`src/rtl/muldiv_unit.sv`:
```
// muldiv_unit
//   Iterative multiply/divide unit. It handles signed and unsigned multiply
//   (shift-add, full double-width product) and signed and unsigned divide
//   (restoring division). It performs one iteration per clock and takes
//   WIDTH iterations per operation. A divide by zero bypasses the datapath
//   and completes with dz set.
//
//   state | meaning
//   ------+---------------------------------------------------------------
//   IDLE  | waiting for start; operands are latched on the accepting edge
//   CALC  | iterating; cnt counts down to the final iteration
//   DONE  | one-cycle completion pulse; dz is valid here
//
// Ports
//   clk    : clock, rising-edge active
//   rst    : asynchronous active-high reset
//   start  : request a new operation (sampled only in IDLE)
//   op     : 00 MULT, 01 MULTU, 10 DIV, 11 DIVU
//   a, b   : rs / rt operands
//   busy   : high in CALC and DONE
//   done   : one-cycle completion pulse
//   dz     : divide-by-zero flag, only meaningful while done is high
//   hi, lo : result registers (product upper/lower, or remainder/quotient)
module muldiv_unit #(
  parameter int WIDTH = 32,
  parameter int CNT_W = 6
) (
  input  logic             clk,
  input  logic             rst,
  input  logic             start,
  input  logic [1:0]       op,
  input  logic [WIDTH-1:0] a,
  input  logic [WIDTH-1:0] b,
  output logic             busy,
  output logic             done,
  output logic             dz,
  output logic [WIDTH-1:0] hi,
  output logic [WIDTH-1:0] lo
);

  localparam logic [1:0] S_IDLE = 2'd0;
  localparam logic [1:0] S_CALC = 2'd1;
  localparam logic [1:0] S_DONE = 2'd2;

  logic [1:0]       state;
  logic [CNT_W-1:0] cnt;
  logic             is_div;
  logic             neg_res;
  logic             neg_rem;
  logic [WIDTH-1:0] acc_hi;
  logic [WIDTH-1:0] acc_lo;
  logic [WIDTH-1:0] mcand;

  // Operand magnitudes at the start edge; unsigned ops never negate.
  logic             a_neg;
  logic             b_neg;
  logic [WIDTH-1:0] a_mag;
  logic [WIDTH-1:0] b_mag;

  assign a_neg = ~op[0] & a[WIDTH-1];
  assign b_neg = ~op[0] & b[WIDTH-1];
  assign a_mag = a_neg ? -a : a;
  assign b_mag = b_neg ? -b : b;

  // One datapath step. Multiply shifts the partial product right; divide
  // shifts the remainder/quotient pair left and keeps the trial difference
  // when it does not borrow.
  logic [WIDTH:0]     mul_sum;
  logic [WIDTH:0]     div_shift;
  logic [WIDTH:0]     div_diff;
  logic [WIDTH-1:0]   nxt_hi;
  logic [WIDTH-1:0]   nxt_lo;
  logic [2*WIDTH-1:0] prod;
  logic [2*WIDTH-1:0] prod_fix;
  logic [WIDTH-1:0]   quo_fix;
  logic [WIDTH-1:0]   rem_fix;

  assign mul_sum   = {1'b0, acc_hi} + (acc_lo[0] ? {1'b0, mcand} : {(WIDTH+1){1'b0}});
  assign div_shift = {acc_hi, acc_lo[WIDTH-1]};
  assign div_diff  = div_shift - {1'b0, mcand};

  always_comb begin
    nxt_hi = '0;
    nxt_lo = '0;
    if (is_div) begin
      nxt_hi = div_diff[WIDTH] ? div_shift[WIDTH-1:0] : div_diff[WIDTH-1:0];
      nxt_lo = {acc_lo[WIDTH-2:0], ~div_diff[WIDTH]};
    end else begin
      nxt_hi = mul_sum[WIDTH:1];
      nxt_lo = {mul_sum[0], acc_lo[WIDTH-1:1]};
    end
  end

  // Sign correction is applied to the final step's outputs so the result
  // lands in hi/lo on the same edge that CALC ends.
  assign prod     = {nxt_hi, nxt_lo};
  assign prod_fix = neg_res ? -prod : prod;
  assign quo_fix  = neg_res ? -nxt_lo : nxt_lo;
  assign rem_fix  = neg_rem ? -nxt_hi : nxt_hi;

  always_ff @(posedge clk or posedge rst) begin
    if (rst) begin
      state   <= S_IDLE;
      cnt     <= '0;
      is_div  <= 1'b0;
      neg_res <= 1'b0;
      neg_rem <= 1'b0;
      acc_hi  <= '0;
      acc_lo  <= '0;
      mcand   <= '0;
      dz      <= 1'b0;
      hi      <= '0;
      lo      <= '0;
    end else begin
      case (state)
        S_IDLE: begin
          dz <= 1'b0;
          if (start) begin
            if (op[1] && (b == '0)) begin
              dz    <= 1'b1;
              state <= S_DONE;
            end else begin
              state   <= S_CALC;
              cnt     <= CNT_W'(WIDTH - 1);
              is_div  <= op[1];
              neg_res <= a_neg ^ b_neg;
              neg_rem <= op[1] & a_neg;
              acc_hi  <= '0;
              acc_lo  <= op[1] ? a_mag : b_mag;
              mcand   <= op[1] ? b_mag : a_mag;
            end
          end
        end
        S_CALC: begin
          acc_hi <= nxt_hi;
          acc_lo <= nxt_lo;
          if (cnt == '0) begin
            hi    <= is_div ? rem_fix : prod_fix[2*WIDTH-1:WIDTH];
            lo    <= is_div ? quo_fix : prod_fix[WIDTH-1:0];
            state <= S_DONE;
          end else begin
            cnt <= cnt - CNT_W'(1);
          end
        end
        S_DONE: begin
          dz    <= 1'b0;
          state <= S_IDLE;
        end
        default: begin
          dz    <= 1'b0;
          state <= S_IDLE;
        end
      endcase
    end
  end

  assign busy = (state != S_IDLE);
  assign done = (state == S_DONE);

endmodule

```
`config.mk`:
```
export PLATFORM = ihp-sg13g2
export DESIGN_NAME = muldiv_unit
export DESIGN_NICKNAME = d
export VERILOG_FILES = /design/src/rtl/muldiv_unit.sv
export SDC_FILE = /design/constraint.sdc
export NUM_CORES = 1
export LEC_CHECK = 0
export BUFFER_PORTS_ARGS = -buffer_cell sg13g2_buf_2
export CORE_ASPECT_RATIO = 1.4
export CORE_MARGIN = 35
export CORE_UTILIZATION = 65
export DETAILED_ROUTE_END_ITERATION = 6
export HOLD_SLACK_MARGIN = 0.12
export PLACE_DENSITY = 0.86
export SETUP_SLACK_MARGIN = 0.15
export SLEW_MARGIN = 10
export SYNTH_ARGS = -nofsm -noshare
export SYNTH_HDL_FRONTEND = slang
export SYNTH_SLANG_ARGS = --single-unit
```
`constraint.sdc`:
```
create_clock -name clk -period 7.5 [get_ports clk]
set_input_delay 0.75 -clock clk [delete_from_list [all_inputs] [get_ports clk]]
set_output_delay 0.75 -clock clk [all_outputs]
set_load 0.1 [all_outputs]
```
`ihp-sg13g2_excerpts/config.mk`:
```
# Some lines of ihp-sg13g2/config.mk
# The design's config.mk overrides what is set with ?=.
export DONT_USE_CELLS += \
sg13g2_lgcp_1 \
sg13g2_sighold \
sg13g2_slgcp_1 \
sg13g2_dfrbp_2
export IO_PLACER_V ?= Metal2
export IO_PLACER_H ?= Metal3
export CORE_MARGIN ?= 17.5
export PLACE_DENSITY ?= 0.65
export MIN_ROUTING_LAYER    ?= Metal2
export MAX_ROUTING_LAYER    ?= Metal5
```
`ihp-sg13g2_excerpts/tech.lef`:
```
# Some lines of ihp-sg13g2/lef/sg13g2_tech.lef
LAYER Metal1
  TYPE ROUTING ;
  DIRECTION HORIZONTAL ;
  PITCH 0.42 ;
  WIDTH 0.16 ;
END Metal1
LAYER Metal2
  TYPE ROUTING ;
  DIRECTION VERTICAL ;
  PITCH 0.48 ;
  WIDTH 0.20 ;
END Metal2
LAYER Metal3
  TYPE ROUTING ;
  DIRECTION HORIZONTAL ;
  PITCH 0.42 ;
  WIDTH 0.20 ;
END Metal3
LAYER Metal4
  TYPE ROUTING ;
  DIRECTION VERTICAL ;
  PITCH 0.48 ;
  WIDTH 0.20 ;
END Metal4
LAYER Metal5
  TYPE ROUTING ;
  DIRECTION HORIZONTAL ;
  PITCH 0.42 ;
  WIDTH 0.20 ;
END Metal5
# Some lines of ihp-sg13g2/lef/sg13g2_stdcell.lef
SITE CoreSite
  CLASS CORE ;
  SIZE 0.48 BY 3.78 ;
END CoreSite
```
`ihp-sg13g2_excerpts/setRC.tcl`:
```
# Some lines of ihp-sg13g2/setRC.tcl
# Resistance in kohm and capacitance in pF, per um of wire. Final timing uses extracted values instead.
set_layer_rc -layer Metal2 -resistance 2.53519E-03 -capacitance 1.69121E-04
set_layer_rc -layer Metal3 -resistance 1.54329E-03 -capacitance 1.82832E-04
set_layer_rc -layer Metal4 -resistance 6.31424E-04 -capacitance 1.66454E-04
set_layer_rc -layer Metal5 -resistance 6.84051E-04 -capacitance 8.57431E-05
set_wire_rc -signal -resistance 2.07259E-03 -capacitance 1.73072E-04
set_wire_rc -clock -resistance 2.48603E-03 -capacitance 1.44812E-04
```
`ihp-sg13g2_excerpts/cells.lib`:
```
/* Parts of the Liberty data used for synthesis and timing (excerpt, values as in the source). It
   holds, for a selection of cell families, the type with the most instances after synthesis of run
   1. Some cells of the worst setup path after layout of run 1 are included. Some of that path's
   arcs have their delay table, in full. Other cells, attributes and tables are omitted. */
/* ihp-sg13g2/lib/sg13g2_stdcell_typ_1p20V_25C.lib */
library (sg13g2_stdcell_typ_1p20V_25C) {
  delay_model : table_lookup;
  capacitive_load_unit (1,pf);
  leakage_power_unit : "1pW";
  time_unit : "1ns";
  voltage_unit : "1V";
  nom_temperature : 25;
  nom_voltage : 1.2;
  operating_conditions (sg13g2_stdcell_typ_1p20V_25C) {
    process : 1;
    temperature : 25;
    voltage : 1.2;
  }
  lu_table_template (TIMING_DELAY_7x7ds1) {
    variable_1 : input_net_transition;
    variable_2 : total_output_net_capacitance;
  }
  cell (sg13g2_and4_1) {
    area : 14.5152;
    pin (X) {
      direction : "output";
      function : "(A*B*C*D)";
      timing () {
        related_pin : "A";
        timing_sense : positive_unate;
        timing_type : combinational;
        cell_fall (TIMING_DELAY_7x7ds1) {
          index_1 ("0.0186, 0.0966, 0.174, 0.3294, 0.6408, 1.263, 2.5074");
          index_2 ("0.001, 0.0234, 0.039, 0.0648, 0.108, 0.18, 0.3");
          values ( \
            "0.0635453, 0.120534, 0.155371, 0.21257, 0.308107, 0.466955, 0.731735", \
            "0.0992837, 0.157571, 0.192563, 0.249784, 0.345322, 0.50417, 0.770305", \
            "0.12202, 0.182192, 0.217401, 0.274805, 0.370172, 0.529001, 0.793828", \
            "0.154092, 0.218794, 0.254021, 0.311256, 0.4069, 0.565896, 0.83096", \
            "0.195591, 0.268556, 0.304799, 0.361965, 0.457321, 0.615744, 0.880699", \
            "0.246705, 0.334222, 0.371727, 0.429846, 0.525374, 0.68388, 0.947813", \
            "0.300851, 0.410616, 0.453989, 0.516298, 0.612589, 0.772187, 1.03728" \
          );
        }
      }
    }
    pin (A) {
      direction : "input";
      capacitance : 0.00236977;
      rise_capacitance : 0.0023564;
      fall_capacitance : 0.00238314;
    }
    pin (B) {
      direction : "input";
      capacitance : 0.00249579;
      rise_capacitance : 0.00253026;
      fall_capacitance : 0.00246131;
    }
    pin (C) {
      direction : "input";
      capacitance : 0.00249119;
      rise_capacitance : 0.00253497;
      fall_capacitance : 0.00244741;
    }
    pin (D) {
      direction : "input";
      capacitance : 0.00249915;
      rise_capacitance : 0.00255237;
      fall_capacitance : 0.00244592;
    }
  }
  cell (sg13g2_dfrbpq_1) {
    area : 48.9888;
    cell_leakage_power : 510.516;
    pin (Q) {
      direction : "output";
      function : "IQ";
    }
    pin (CLK) {
      direction : "input";
      capacitance : 0.00276968;
      rise_capacitance : 0.00296935;
      fall_capacitance : 0.00253673;
    }
    pin (D) {
      direction : "input";
      capacitance : 0.00141962;
      rise_capacitance : 0.00140953;
      fall_capacitance : 0.00142972;
    }
    pin (RESET_B) {
      direction : "input";
      capacitance : 0.00508666;
      rise_capacitance : 0.00509659;
      fall_capacitance : 0.00507838;
    }
    ff (IQ,IQN) {
      clear : "RESET_B'";
      clocked_on : "CLK";
      next_state : "D";
    }
  }
  cell (sg13g2_nand2_1) {
    area : 7.2576;
    cell_leakage_power : 81.2456;
    pin (Y) {
      direction : "output";
      function : "!(A*B)";
    }
    pin (A) {
      direction : "input";
      capacitance : 0.00288593;
      rise_capacitance : 0.00292764;
      fall_capacitance : 0.00284422;
    }
    pin (B) {
      direction : "input";
      capacitance : 0.00297812;
      rise_capacitance : 0.00309603;
      fall_capacitance : 0.0028602;
    }
  }
  cell (sg13g2_nor2_1) {
    area : 7.2576;
    cell_leakage_power : 82.9235;
    pin (Y) {
      direction : "output";
      function : "!(A+B)";
    }
    pin (A) {
      direction : "input";
      capacitance : 0.00304068;
      rise_capacitance : 0.00301218;
      fall_capacitance : 0.00306918;
    }
    pin (B) {
      direction : "input";
      capacitance : 0.00291906;
      rise_capacitance : 0.00299277;
      fall_capacitance : 0.00284534;
    }
  }
  cell (sg13g2_nor3_1) {
    area : 9.072;
    pin (Y) {
      direction : "output";
      function : "!(A+B+C)";
      timing () {
        related_pin : "B";
        timing_sense : negative_unate;
        timing_type : combinational;
        cell_rise (TIMING_DELAY_7x7ds1) {
          index_1 ("0.0186, 0.0966, 0.174, 0.3294, 0.6408, 1.263, 2.5074");
          index_2 ("0.001, 0.0234, 0.039, 0.0648, 0.108, 0.18, 0.3");
          values ( \
            "0.0713288, 0.270165, 0.406929, 0.632144, 1.00944, 1.63824, 2.68612", \
            "0.0964829, 0.298894, 0.436026, 0.66196, 1.03993, 1.66866, 2.71678", \
            "0.112423, 0.325133, 0.462346, 0.688677, 1.06671, 1.69619, 2.74478", \
            "0.133441, 0.375226, 0.51581, 0.743072, 1.12124, 1.75103, 2.80035", \
            "0.161297, 0.45986, 0.614888, 0.851935, 1.23404, 1.86441, 2.91316", \
            "0.203621, 0.587076, 0.772111, 1.03961, 1.44614, 2.08793, 3.13766", \
            "0.268895, 0.768212, 1.00489, 1.33168, 1.80298, 2.50073, 3.58586" \
          );
        }
      }
    }
    pin (A) {
      direction : "input";
      capacitance : 0.00301098;
      rise_capacitance : 0.00297013;
      fall_capacitance : 0.00305182;
    }
    pin (B) {
      direction : "input";
      capacitance : 0.00302226;
      rise_capacitance : 0.00301265;
      fall_capacitance : 0.00303188;
    }
    pin (C) {
      direction : "input";
      capacitance : 0.00289876;
      rise_capacitance : 0.00297618;
      fall_capacitance : 0.00282134;
    }
  }
  cell (sg13g2_o21ai_1) {
    area : 9.072;
    cell_leakage_power : 126.64;
    pin (Y) {
      direction : "output";
      function : "!((A1+A2)*B1)";
    }
    pin (A1) {
      direction : "input";
      capacitance : 0.00337155;
      rise_capacitance : 0.00346418;
      fall_capacitance : 0.00327892;
    }
    pin (A2) {
      direction : "input";
      capacitance : 0.0033406;
      rise_capacitance : 0.00352754;
      fall_capacitance : 0.00315366;
    }
    pin (B1) {
      direction : "input";
      capacitance : 0.00320963;
      rise_capacitance : 0.00329962;
      fall_capacitance : 0.00311964;
    }
  }
}
```
=== The excerpt's cells in the synthesized netlist of run 1 ===
{| class="wikitable"
|+ Instances and area
! library cell !! count !! area of all instances (um^2)
|-
| o21ai_1 || 308 || 2,794.2
|-
| nand2_1 || 304 || 2,206.3
|-
| nor2_1 || 236 || 1,712.8
|-
| dfrbpq_1 || 172 || 8,426.1
|-
| nor3_1 || 69 || 626.0
|-
| and4_1 || 12 || 174.2
|-
| other types (37) || 1,429 || 16,076.2
|-
| all cells || 2,530 || 32,015.7
|}

=== Slew, load and delay along the final worst setup path of run 1 ===
Loads are pin plus wire capacitance. Wire resistance can move a delay away from a plain table lookup.

* Path kind: register to register
* Launch clock arrival: 0.3712 ns

{| class="wikitable"
|+ Arcs
! library cell !! timing arc !! edge in and out !! wire delay to the input (ns) !! input transition (ns) !! output load (pF) !! cell delay (ns)
|-
| dfrbpq_1 || CLK to Q || rise to fall || 0.0000 || 0.0310 || 0.0324 || 0.2347
|-
| buf_1 || A to X || fall to fall || 0.0006 || 0.1047 || 0.0390 || 0.1788
|-
| nor2b_1 || B_N to Y || fall to fall || 0.0007 || 0.1260 || 0.0081 || 0.1178
|-
| o21ai_1 || A2 to Y || fall to rise || 0.0001 || 0.0556 || 0.0134 || 0.1616
|-
| nand3_1 || C to Y || rise to fall || 0.0001 || 0.1637 || 0.0104 || 0.1604
|-
| a22oi_1 || B1 to Y || fall to rise || 0.0001 || 0.1150 || 0.0088 || 0.1417
|-
| nand3_1 || A to Y || rise to fall || 0.0001 || 0.1198 || 0.0160 || 0.1765
|-
| a221oi_1 || A2 to Y || fall to rise || 0.0004 || 0.1608 || 0.0224 || 0.3596
|-
| buf_1 || A to X || rise to rise || 0.0002 || 0.3344 || 0.0396 || 0.2482
|-
| and3_1 || C to X || rise to rise || 0.0000 || 0.1676 || 0.0464 || 0.2928
|-
| nor2_2 || B to Y || rise to fall || 0.0005 || 0.1969 || 0.0143 || 0.0906
|-
| and4_1 || A to X || fall to fall || 0.0001 || 0.0732 || 0.0061 || 0.1016
|-
| nor4_1 || B to Y || fall to rise || 0.0001 || 0.0324 || 0.0473 || 0.6627
|-
| nand3_1 || A to Y || rise to fall || 0.0020 || 0.8177 || 0.0280 || 0.4780
|-
| nor3_1 || B to Y || fall to rise || 0.0004 || 0.3804 || 0.0058 || 0.1918
|-
| o21ai_1 || A2 to Y || rise to fall || 0.0001 || 0.1494 || 0.0288 || 0.2114
|-
| xor2_1 || B to X || fall to fall || 0.0004 || 0.2056 || 0.0064 || 0.1552
|-
| o21ai_1 || A2 to Y || fall to rise || 0.0001 || 0.1209 || 0.0052 || 0.1259
|}

* Data arrival time: 4.4668 ns
* Data required time: 7.7440 ns
* Setup slack: 3.2772 ns

==> results of run 1 <==
-- area by class of cell --
| class | instances | area share [%] |
|---|---|---|
| flip-flops and latches | 172 | 25.4 |
| repair buffers | 380 | 9.06 |
| clock inverters | 12 | 0.197 |
| inverters | 87 | 1.43 |
| multi-input cells | 1965 | 59.4 |
| clock buffers | 49 | 4.54 |
-- per-layer routing --
layer | wire [um] | part of all wire [%]
Metal2 | 38200 | 46
Metal3 | 31600 | 38
Metal4 | 13300 | 16
Metal5 | 226 | 0.27
-- flip-flops by register name, summed over array words and instances (netlist names) --
register / cells
mcand: 32
state: 2
dz: 1
acc_lo: 32
is_div: 1
lo: 32
neg_rem: 1
neg_res: 1
acc_hi: 32
hi: 32
cnt: 6
-- cell families after synthesis --
| family | share of synthesized area (%) |
|---|---|
| simple gates | 29.4 |
| compound gates | 19.3 |
| buf+inv | 12.2 |
| xor+xnor | 9.61 |
| flops | 26.3 |
| mux | 3.12 |
-- worst max path at each step --
stage	start	to	slack, ns
floorplan	rst	acc_hi[0]	3.62
global route	b[0]	mcand[13]	3.09
CTS	b[0]	mcand[13]	3.42
detailed placement	b[0]	mcand[13]	3.07
finish	acc_hi[10]	hi[16]	3.28
global placement	b[0]	mcand[15]	3.27
-- cell usage in the layout (no fill, tap or decap), types with 2 or more instances in the layout --
| master | synthesis | final |
|---|---|---|
| o21ai_1 | 308 | 308 |
| nand2_1 | 304 | 304 |
| buf_1 | 141 | 245 |
| nor2_1 | 236 | 236 |
| dfrbpq_1 | 172 | 172 |
| a21oi_1 | 170 | 170 |
| xnor2_1 | 135 | 135 |
| buf_2 | 89 | 135 |
| inv_1 | 86 | 98 |
| a22oi_1 | 80 | 80 |
| xor2_1 | 77 | 77 |
| nor3_1 | 69 | 69 |
| nand2b_1 | 67 | 67 |
| nor2b_1 | 59 | 59 |
| nand3_1 | 56 | 56 |
| mux2_1 | 55 | 55 |
| and2_1 | 47 | 47 |
| nand4_1 | 41 | 41 |
| nor4_1 | 38 | 38 |
| a221oi_1 | 36 | 36 |
| or2_1 | 35 | 35 |
| buf_8 | 31 | 33 |
| a21o_1 | 30 | 30 |
| and3_1 | 26 | 26 |
| or3_1 | 16 | 16 |
| buf_16 | 7 | 16 |
| or4_1 | 14 | 14 |
| nand3b_1 | 14 | 14 |
| and4_1 | 12 | 12 |
| nor4_2 | 9 | 9 |
| nor2b_2 | 8 | 8 |
| a21oi_2 | 6 | 6 |
| nand2_2 | 4 | 4 |
| nor3_2 | 4 | 4 |
| nor2_2 | 3 | 3 |
| nand2b_2 | 2 | 2 |
-- power by group --
part,switching [mW],total [mW],internal [mW]
combinational,3.18,4.79,1.61
sequential,0.284,2.09,1.80
clock,0.321,0.960,0.638
total,3.78,7.84,4.06
-- per-stage QoR --
step                util (%)  hold WS [ns]
detailed placement      65.7         0.267
finish                  68.9         0.273
global route            68.9         0.281
CTS                     68.9         0.275
floorplan                  -         0.255
global placement        65.7         0.267
-- worst reg2reg max path, stage delays in order (launching register included) --
cell and delay, ns:
dfrbpq_1 0.23, buf_1 0.18, nor2b_1 0.12, o21ai_1 0.16, nand3_1 0.16, a22oi_1 0.14
nand3_1 0.18, a221oi_1 0.36, buf_1 0.25, and3_1 0.29, nor2_2 0.09, and4_1 0.10
nor4_1 0.66, nand3_1 0.48, nor3_1 0.19, o21ai_1 0.21, xor2_1 0.16, o21ai_1 0.13
==> impl_metrics.py, run 1 <==
metrics = {
    "setup_path": {
        "crit_path_start_kind": "register",
        "critPathMaxFanout": 8,
        "slowest_delay_ns": 0.66,
        "slowest_stage": "nor4_1",
        "path_delay_family": "simple AND/OR/NAND/NOR gates",
        "crit_type": "register to register",
        "path_depth": 17,
        "path_cells": "buf_1, nor2b_1, o21ai_1, nand3_1, a22oi_1, nand3_1, a221oi_1, buf_1, and3_1, nor2_2, and4_1, nor4_1, nand3_1, nor3_1, o21ai_1, xor2_1, o21ai_1",
        "worstSetupEndpointType": "register",
        "path_buf_inv": 2,
        "reg2reg_depth": 17,
        "r2r_setup_slack_ns": 3.28,
        "r2r_start": "acc_hi[10]",
        "crit_arrival_ns": 4.47,
        "cp.required_ns": 7.74,
        "r2r-end": "hi[16]",
    },
    "route": {
        "wire_per_inst_um": 31.3,
        "postRouteAntennaNets": 0,
        "firstDrtPassIters": 5,
        "wirelength_mm": 83.3,
        "vias": 19700,
        "drt_iter0_drc": 2045,
        "viasPerCell": 7.41,
        "drc": 0,
    },
    "power_and_ir_drop": {
        "p_total_mw": 7.84,
        "powerDensity_mw_per_mm2": 236,
        "p_leak_nw": 1130,
        "vdd_drop_max_mv": 3.75,
    },
    "clocking": {
        "cts_tree": "built",
        "cts.sinks": 172,
        "post_cts_resized": 0,
        "cts_setup_buffers": 0,
        "clk_latency_ns": 0.39,
        "numCtsBuffers": 49,
        "hold_buffers": 0,
        "h-tree-depth": 5,
        "cts_buffer_depth": 3,
        "cts_root_buffer": "buf_8",
        "clkTransAtPathRegs_ns": 0.03,
    },
    "floorplan": {
        "io_pins": 136,
        "floorplan.initialDensity_pct": 66.5,
        "n_tap_cell": 0,
        "dieArea_mm2": 0.0857,
        "fp.coreArea_mm2": 0.0481,
        "dieWidth_um": 258,
        "die_h_um": 333,
        "rows": 68,
    },
    "cells_and_area": {
        "antenna_cells": 0,
        "layoutNonFillerInstCount": 2665,
        "ff_latch_area_mm2": 0.00843,
        "nets": 2724,
        "syn_to_final_growth_pct": 3.56,
        "multiInputGateArea_mm2": 0.0197,
        "num-fill-cells": 2350,
        "finalInstanceArea_mm2": 0.0332,
        "drive_above_1_share_pct": 8.44,
    },
    "grt": {
        "grtUsageTotal_pct": 12.3,
        "grt_pass1_wl_mm": 125,
        "antenna_found_initial": 0,
        "grt_pass1_vias": 17500,
        "grtUsagemetal3_pct": 16.4,
        "grtUsagemetal4_pct": 2.66,
        "grt_max_degree": 17,
        "gr-usage-metal2_pct": 32.1,
        "overflow": 0,
        "grt_busiest_layer": "Metal2",
    },
    "hold_path": {
        "hold_class": "register to register",
        "min-delay-start": "cnt[5]",
        "worstHoldPathCells": 1,
        "worst_hold_path.endpoint": "cnt[5]",
    },
    "logic_synthesis": {
        "synth.area.top_cells": "dfrbpq_1 (26%), o21ai_1 (8.7%), nand2_1 (6.9%), xnor2_1 (6.1%), nor2_1 (5.3%)",
        "syn_inst": 2530,
        "ys_ff_latch": 172,
        "syn_avg_cell_area_um2": 12.7,
        "synth-main-ff-cell": "dfrbpq_1",
        "netlist.area_leader.share_pct": 26.3,
        "synth_top_cell_by_area": "dfrbpq_1",
        "synth_common_cells": "o21ai_1 (308), nand2_1 (304), nor2_1 (236), dfrbpq_1 (172), a21oi_1 (170)",
        "syn-num-nets": 2599,
        "yosys_warnings": 1,
        "syn_area_mm2": 0.0320,
        "synthDistinctLibCells": 43,
        "seq_area_frac_synth_pct": 26.3,
        "yosysMostFrequentCell": "o21ai_1",
    },
    "timing": {
        "finalSetupTns_ns": 0,
        "worst_slew_pin_slew_ns": 0.818,
        "report.final.slew_viol_count": 0,
        "hold_viol_final": 0,
        "final-setup-viol-count": 0,
        "slew_headroom_pct": 67.4,
        "setup_slack_ns": 3.28,
        "min_period_ns": 4.22,
        "grt_setup_unrepaired": "false",
        "fin_crit_sh_pct": 56.3,
        "clock.fmax_mhz": 237,
        "clock_skew_ns": 0.0305,
        "drv_fanout": 1,
    },
    "place": {
        "dp_slack_ns": 3.07,
        "portBuffers": 135,
        "dp_hpwl_mm": 67.9,
        "place_inst": 2604,
        "routabilityCongestion": 0.590,
        "place_area_mm2": 0.0316,
    },
    "job": {
        "max_cap_violations": 0,
    },
    "run_status": {
        "status": "finished, violations left",
        "violations": "max-fanout violations",
    },
}
Power figures use the tool's default switching activity.
==> run 2, diff against run 1 <==
--- a/config.mk
+++ b/config.mk
@@ -5,13 +5,14 @@
 export SDC_FILE = /design/constraint.sdc
 export NUM_CORES = 1
 export LEC_CHECK = 0
+export ABC_AREA = 1
 export BUFFER_PORTS_ARGS = -buffer_cell sg13g2_buf_2
 export CORE_ASPECT_RATIO = 1.4
 export CORE_MARGIN = 35
-export CORE_UTILIZATION = 65
+export CORE_UTILIZATION = 62
 export DETAILED_ROUTE_END_ITERATION = 6
 export HOLD_SLACK_MARGIN = 0.12
-export PLACE_DENSITY = 0.86
+export PLACE_DENSITY = 0.83
 export SETUP_SLACK_MARGIN = 0.15
 export SLEW_MARGIN = 10
 export SYNTH_ARGS = -nofsm -noshare
==> constraint.sdc (replaced) <==
create_clock -name clk -period 4.2 [get_ports clk]
set_input_delay 0.42 -clock clk [delete_from_list [all_inputs] [get_ports clk]]
set_output_delay 0.42 -clock clk [all_outputs]
set_load 0.1 [all_outputs]
==> run 2 against run 1 <==
  * Largest power group unchanged
  * Critical path depth is 32 higher
  * Sequential share of layout area is 1.7 points higher
  * Flip-flop and latch count stayed put
  * Highest routed layer unchanged
  * The run ends with max-fanout violations, negative setup slack unresolved
==> impl_metrics.py, run 2 <==
metrics = {
    "cells_and_area": {
        "layoutNonFillerInstCount": 2660,
        "post-route-util_pct": 72.8,
        "nets": 2719,
        "drive_above_1_share_pct": 15.8,
        "final_cell_mix": "nand2_1 (367), buf_1 (268), nor2_1 (262)",
        "finalInstanceArea_mm2": 0.0311,
        "final_common_cell": "nand2_1",
        "antenna_cells": 0,
        "num-fill-cells": 2108,
        "ff_latch_area_mm2": 0.00844,
        "multiInputGateArea_mm2": 0.0158,
        "syn_to_final_growth_pct": 14.8,
    },
    "floorplan": {
        "die_h_um": 317,
        "floorplan.initialDensity_pct": 63.4,
        "dieWidth_um": 247,
        "fp.coreArea_mm2": 0.0427,
        "io_pins": 136,
        "rows": 64,
        "dieArea_mm2": 0.0783,
        "n_tap_cell": 0,
    },
    "run_status": {
        "violations": "max-fanout violations, negative setup slack",
        "status": "finished, violations left",
    },
    "hold_path": {
        "min-delay-start": "start",
        "worstHoldPathCells": 3,
        "hold_class": "primary input to register",
        "worst_hold_path.endpoint": "state[1]",
    },
    "timing": {
        "clock_skew_ns": 0.0256,
        "hold_viol_final": 0,
        "slew_headroom_pct": 59.9,
        "worst_slew_pin_slew_ns": 1.01,
        "setup_slack_ns": -0.176,
        "clock.fmax_mhz": 229,
        "grt_setup_unrepaired": "true",
        "final-setup-viol-count": 16,
        "min_period_ns": 4.38,
        "drv_fanout": 1,
        "report.final.slew_viol_count": 0,
        "whs_ns": 0.268,
        "fin_crit_sh_pct": 104,
    },
    "logic_synthesis": {
        "yosysMostFrequentCell": "nand2_1",
        "syn_inst": 2290,
        "netlist.area_leader.share_pct": 31.1,
        "syn-num-nets": 2359,
        "muxShareOfSynthArea_pct": 0.201,
        "syn_avg_cell_area_um2": 11.8,
        "seq_area_frac_synth_pct": 31.1,
        "synth_compound_area_share_pct": 17.7,
        "synth-xor-area-share_pct": 7.12,
        "syn_area_mm2": 0.0271,
        "synth-main-ff-cell": "dfrbpq_1",
        "synth.area.top_cells": "dfrbpq_1 (31%), nand2_1 (11%), a21oi_1 (8.0%), nor2_1 (7.6%), o21ai_1 (7.1%)",
        "synth-simple-area-share_pct": 32.0,
        "synth_comb_area_leader": "simple AND/OR/NAND/NOR gates",
        "synthDistinctLibCells": 37,
        "yosys_warnings": 1,
        "synth_top_cell_by_area": "dfrbpq_1",
        "ys_ff_latch": 172,
        "synth_common_cells": "nand2_1 (399), nor2_1 (284), inv_1 (252), a21oi_1 (239), o21ai_1 (213)",
    },
    "route": {
        "metal2Wirelength_mm": 34.7,
        "drt_iter0_drc": 1622,
        "postRouteAntennaNets": 0,
        "firstDrtPassIters": 5,
        "wire_per_inst_um": 27.1,
        "dr_wl_metal4_mm": 11.4,
        "route.metal3.wl_mm": 25.8,
        "vias": 17100,
        "drc": 0,
        "viasPerCell": 6.42,
        "wirelength_mm": 72.0,
    },
    "place": {
        "portBuffers": 135,
        "dp_hpwl_mm": 57.6,
        "routabilityCongestion": 0.553,
        "place_area_mm2": 0.0281,
        "place_inst": 2488,
        "dp_slack_ns": -0.111,
    },
    "grt": {
        "grt_max_degree": 17,
        "grt_pass1_wl_mm": 103,
        "grt_busiest_layer": "Metal2",
        "grtUsagemetal4_pct": 1.87,
        "grt_pass1_vias": 15000,
        "gr-usage-metal2_pct": 29.8,
        "antenna_found_initial": 0,
        "grtUsageTotal_pct": 11.2,
        "grtUsagemetal3_pct": 14.7,
        "overflow": 0,
    },
    "setup_path": {
        "r2r_setup_slack_ns": -0.18,
        "crit_arrival_ns": 4.64,
        "r2r_start": "mcand[2]",
        "cp.required_ns": 4.47,
        "cp-startpoint": "mcand[2]",
        "critPathMaxFanout": 5,
        "reg2reg_depth": 49,
        "r2r-end": "hi[25]",
        "path_buf_inv": 23,
        "cp_common_cell": "buf_1",
        "slowest_stage": "dfrbpq_2",
        "crit_path_start_kind": "register",
        "worstSetupEndpointType": "register",
        "slowest_delay_ns": 0.24,
        "path_delay_family": "simple AND/OR/NAND/NOR gates",
        "crit_type": "register to register",
    },
    "clocking": {
        "cts_root_buffer": "buf_8",
        "numCtsBuffers": 49,
        "cts_tree": "built",
        "h-tree-depth": 5,
        "cts.sinks": 172,
        "cts_buffer_depth": 3,
        "clk_latency_ns": 0.39,
        "clkTransAtPathRegs_ns": 0.03,
    },
    "power_and_ir_drop": {
        "p_clk_share_pct": 20.6,
        "p_leak_nw": 913,
        "p_comb_share_pct": 46.0,
        "p_seq_share_pct": 33.4,
        "p_sw_mw": 3.17,
        "vdd_drop_max_mv": 13.0,
        "powerDensity_mw_per_mm2": 266,
        "sw_frac_of_total_pct": 38.4,
        "power.internal_mw": 5.09,
    },
    "job": {
        "max_cap_violations": 0,
    },
}
[run 2: worst register-to-register path, delay by kind of cell (launching register included)]
kind / cells / stage delay, ns
AOI/OAI and AO/OA: 2 / 0.20
and+or+nand+nor: 24 / 2.08
DFF: 1 / 0.24
buffers and inverters: 23 / 1.77
[run 2: metal layers]
layer	share of wire (%)	up-vias
Metal1	-	8175
Metal2	48	7635
Metal3	36	1249
Metal4	16	18
Metal5	0.10	-
[run 2: area by class of cell]
type / count / area share [%]
multi-input cells: 1708 / 50.7
flip-flops and latches: 172 / 27.1
repair buffers: 452 / 12.4
clock buffers: 49 / 4.83
inverters: 267 / 4.83
clock inverters: 12 / 0.210
[run 2: worst max path at each step]
stage,slack [ns],cells after the start,end
after detailed placement,-0.11,52,acc_lo[19]
after floorplan,0.63,51,acc_lo[12]
after global placement,0.17,51,acc_hi[31]
final,-0.18,49,hi[25]
after global routing,-0.46,51,hi[30]
after CTS,0.15,42,hi[28]
[run 2: power groups by stage]
stage | clock [mW] | sequential [mW] | combinational, mW
floorplan | 0 | 2.66 | 2.59
global placement | 0 | 2.77 | 3.19
detailed placement | 0 | 2.77 | 3.27
CTS | 1.69 | 2.75 | 3.29
global route | 1.78 | 2.79 | 4.14
finish | 1.70 | 2.76 | 3.81
[run 2: through the flow]
step | power, mW | TNS (ns)
finish | 8.27 | -1.85
global placement | 5.96 | 0
floorplan | 5.25 | 0
CTS | 7.74 | 0
detailed placement | 6.03 | -0.465
global route | 8.70 | -6.54
[run 2: logic make-up after synthesis]
kind of cell | after synthesis
mux | 3
buf+inv | 410
xor+xnor | 133
flops | 172
simple gates | 1063
compound gates | 509
[run 2: what timing repair did]
item / 4_1_cts / 5_1_grt
pin swaps: 1 / 47
hold buffers: 0 / 0
gates resized for setup: 1 / 137
hold endpoints to repair: 0 / 0
setup endpoints to repair: 5 / 125
setup buffers: 1 / 110
==> run 3, diff against run 2 <==
--- a/config.mk
+++ b/config.mk
@@ -7,12 +7,15 @@
 export LEC_CHECK = 0
 export ABC_AREA = 1
 export BUFFER_PORTS_ARGS = -buffer_cell sg13g2_buf_2
+export CELL_PAD_IN_SITES_DETAIL_PLACEMENT = 0
+export CELL_PAD_IN_SITES_GLOBAL_PLACEMENT = 1
 export CORE_ASPECT_RATIO = 1.4
 export CORE_MARGIN = 35
-export CORE_UTILIZATION = 62
+export CORE_UTILIZATION = 47
+export CTS_CLUSTER_SIZE = 7
 export DETAILED_ROUTE_END_ITERATION = 6
 export HOLD_SLACK_MARGIN = 0.12
-export PLACE_DENSITY = 0.83
+export PLACE_DENSITY_LB_ADDON = 0.1
 export SETUP_SLACK_MARGIN = 0.15
 export SLEW_MARGIN = 10
 export SYNTH_ARGS = -nofsm -noshare
==> run 3 against run 2 <==
  * The flow finishes with violations (max-fanout violations)
  * Non-clock buffer count up 27
  * Hold slack better by 0.013 ns
  * Count of clock-buffer cells in the layout unchanged
  * Die area up 23%
  * Register-to-register slack better by 0.34 ns
  * Total power up 8.7%
  * Largest power group unchanged
  * Critical path depth down 3
  * Utilization down 17 points
  * Setup slack better by 0.34 ns
  * Clock skew down 0.0042 ns
  * Global-route usage down 1.3 points
  * Maximum frequency up 8.5%
==> impl_metrics.py, run 3 (synthesis gave the netlist of run 2 again) <==
metrics = {
    "cells_and_area": {
        "drive_above_1_share_pct": 15.0,
        "syn_to_final_growth_pct": 17.7,
        "final_cell_mix": "nand2_1 (379), buf_1 (297), inv_1 (259), nor2_1 (259), a21oi_1 (235)",
        "final_common_cell": "nand2_1",
        "antenna_cells": 0,
        "layoutNonFillerInstCount": 2687,
        "nets": 2746,
    },
    "clocking": {
        "hold_buffers": 0,
        "cts_buffer_depth": 3,
        "cts_root_buffer": "buf_16",
        "cts.sinks": 172,
        "clkTransAtPathRegs_ns": 0.02,
        "h-tree-depth": 5,
        "clk_latency_ns": 0.31,
        "numCtsBuffers": 49,
        "cts_tree": "built",
    },
    "route": {
        "vias": 16400,
        "postRouteAntennaNets": 0,
        "route.metal3.wl_mm": 29.0,
        "drt_iter0_drc": 1025,
        "drc": 0,
        "viasPerCell": 6.09,
        "metal2Wirelength_mm": 40.0,
        "firstDrtPassIters": 5,
        "wire_per_inst_um": 28.1,
        "dr_wl_metal4_mm": 6.45,
        "wirelength_mm": 75.5,
    },
    "timing": {
        "slew_headroom_pct": 74.0,
        "clock.fmax_mhz": 248,
        "finalSetupTns_ns": 0,
        "fin_crit_sh_pct": 96.0,
        "drv_fanout": 1,
        "worst_slew_pin_slew_ns": 0.653,
        "report.final.slew_viol_count": 0,
        "clock_skew_ns": 0.0215,
        "min_period_ns": 4.03,
        "hold_viol_final": 0,
        "grt_setup_unrepaired": "true",
        "final-setup-viol-count": 0,
    },
    "setup_path": {
        "cp_common_cell": "buf_1",
        "worstSetupEndpointType": "register",
        "r2r_start": "mcand[0]",
        "r2r_setup_slack_ns": 0.17,
        "critPathMaxFanout": 3,
        "crit_type": "register to register",
        "cp-startpoint": "mcand[0]",
        "crit_path_start_kind": "register",
        "reg2reg_depth": 46,
        "slowest_delay_ns": 0.20,
        "endpoint": "hi[28]",
        "crit_arrival_ns": 4.21,
        "slowest_stage": "xnor2_1",
        "cp.required_ns": 4.38,
        "r2r-end": "hi[28]",
    },
    "place": {
        "routabilityCongestion": 0.533,
        "place_inst": 2516,
        "portBuffers": 135,
        "dp_hpwl_mm": 62.9,
    },
    "floorplan": {
        "floorplan.initialDensity_pct": 47.8,
        "n_tap_cell": 0,
        "fp.coreArea_mm2": 0.0567,
        "rows": 74,
        "die_h_um": 354,
        "dieArea_mm2": 0.0967,
        "io_pins": 136,
        "dieWidth_um": 273,
    },
    "grt": {
        "grtUsageTotal_pct": 9.93,
        "overflow": 0,
        "antenna_found_initial": 0,
        "grt_pass1_wl_mm": 109,
        "grt_max_degree": 17,
        "grt_pass1_vias": 15200,
    },
    "power_and_ir_drop": {
        "powerDensity_mw_per_mm2": 282,
        "power.internal_mw": 5.67,
        "p_leak_nw": 1700,
        "p_comb_share_pct": 42.8,
        "p_clk_share_pct": 26.2,
        "p_sw_mw": 3.32,
        "p_seq_share_pct": 31.0,
        "sw_frac_of_total_pct": 36.9,
        "vdd_drop_max_mv": 6.65,
    },
    "job": {
        "max_cap_violations": 0,
    },
    "hold_path": {
        "worstHoldPathCells": 2,
        "hold_class": "register to register",
    },
    "run_status": {
        "violations": "max-fanout violations",
        "status": "finished, violations left",
    },
}
==> run 3: final cells by class <==
type	instances	area, um2
clock inverter	12	65.3
multi-input combinational	1708	15700
timing repair buffer	479	3980
inverter	267	1500
fill	3430	24800
sequential	172	8440
clock buffer	49	2220
==> run 3: per-layer routing <==
metal / track usage (%) / part of all wire [%] / vias up
Metal5: 0 / 0.033 / -
Metal4: 1.21 / 8.5 / 7
Metal3: 14.1 / 38 / 616
Metal2: 25.6 / 53 / 7506
Metal1: - / - / 8238
==> run 3: worst max-delay path, delay by kind of cell, from the launching register on <==
kind | cells | cell delay, ns
buffers and inverters | 25 | 1.82
AND/OR/NAND/NOR | 15 | 1.20
AO/OA/AOI/OAI | 5 | 0.55
XOR/XNOR | 1 | 0.20
flip-flops | 1 | 0.19
==> run 3: per-stage QoR <==
stage | util, % | instance area (um2) | hold slack [ns] | worst slack, ns | power, mW
6_report | 56.3 | 31900 | 0.281 | 0.168 | 8.99
5_1_grt | 56.3 | 31900 | 0.293 | -0.00813 | 9.49
4_1_cts | 54.3 | 30700 | 0.276 | 0.140 | 8.68
3_5_place_dp | 50.2 | 28400 | 0.268 | 0.119 | 6.29
3_3_place_gp | 50.2 | 28400 | 0.271 | 0.124 | 6.26
2_1_floorplan | - | 27100 | 0.258 | 0.626 | 5.25
==> run 3: worst min-delay path by stage <==
stage | from | endpoint
final | cnt[5] | cnt[5]
after global routing | cnt[5] | cnt[5]
after CTS | cnt[5] | cnt[5]
after detailed placement | cnt[5] | cnt[5]
after global placement | cnt[5] | cnt[5]
after floorplan | cnt[5] | cnt[5]
==> run 3: power by group through the flow <==
stage | clock [mW] | sequential (mW) | combinational [mW]
2_1_floorplan | 0 | 2.66 | 2.59
3_3_place_gp | 0 | 2.80 | 3.46
3_5_place_dp | 0 | 2.80 | 3.50
4_1_cts | 2.37 | 2.78 | 3.53
5_1_grt | 2.44 | 2.81 | 4.24
6_report | 2.35 | 2.79 | 3.85
==> run 3: timing repair <==
| action | in CTS | in global routing |
|---|---|---|
| gates resized for setup | 2 | 92 |
| endpoints found under the setup margin | 5 | 137 |
| pin swaps | 0 | 49 |
| endpoints found under the hold margin | 0 | 0 |
| setup buffers | 1 | 109 |
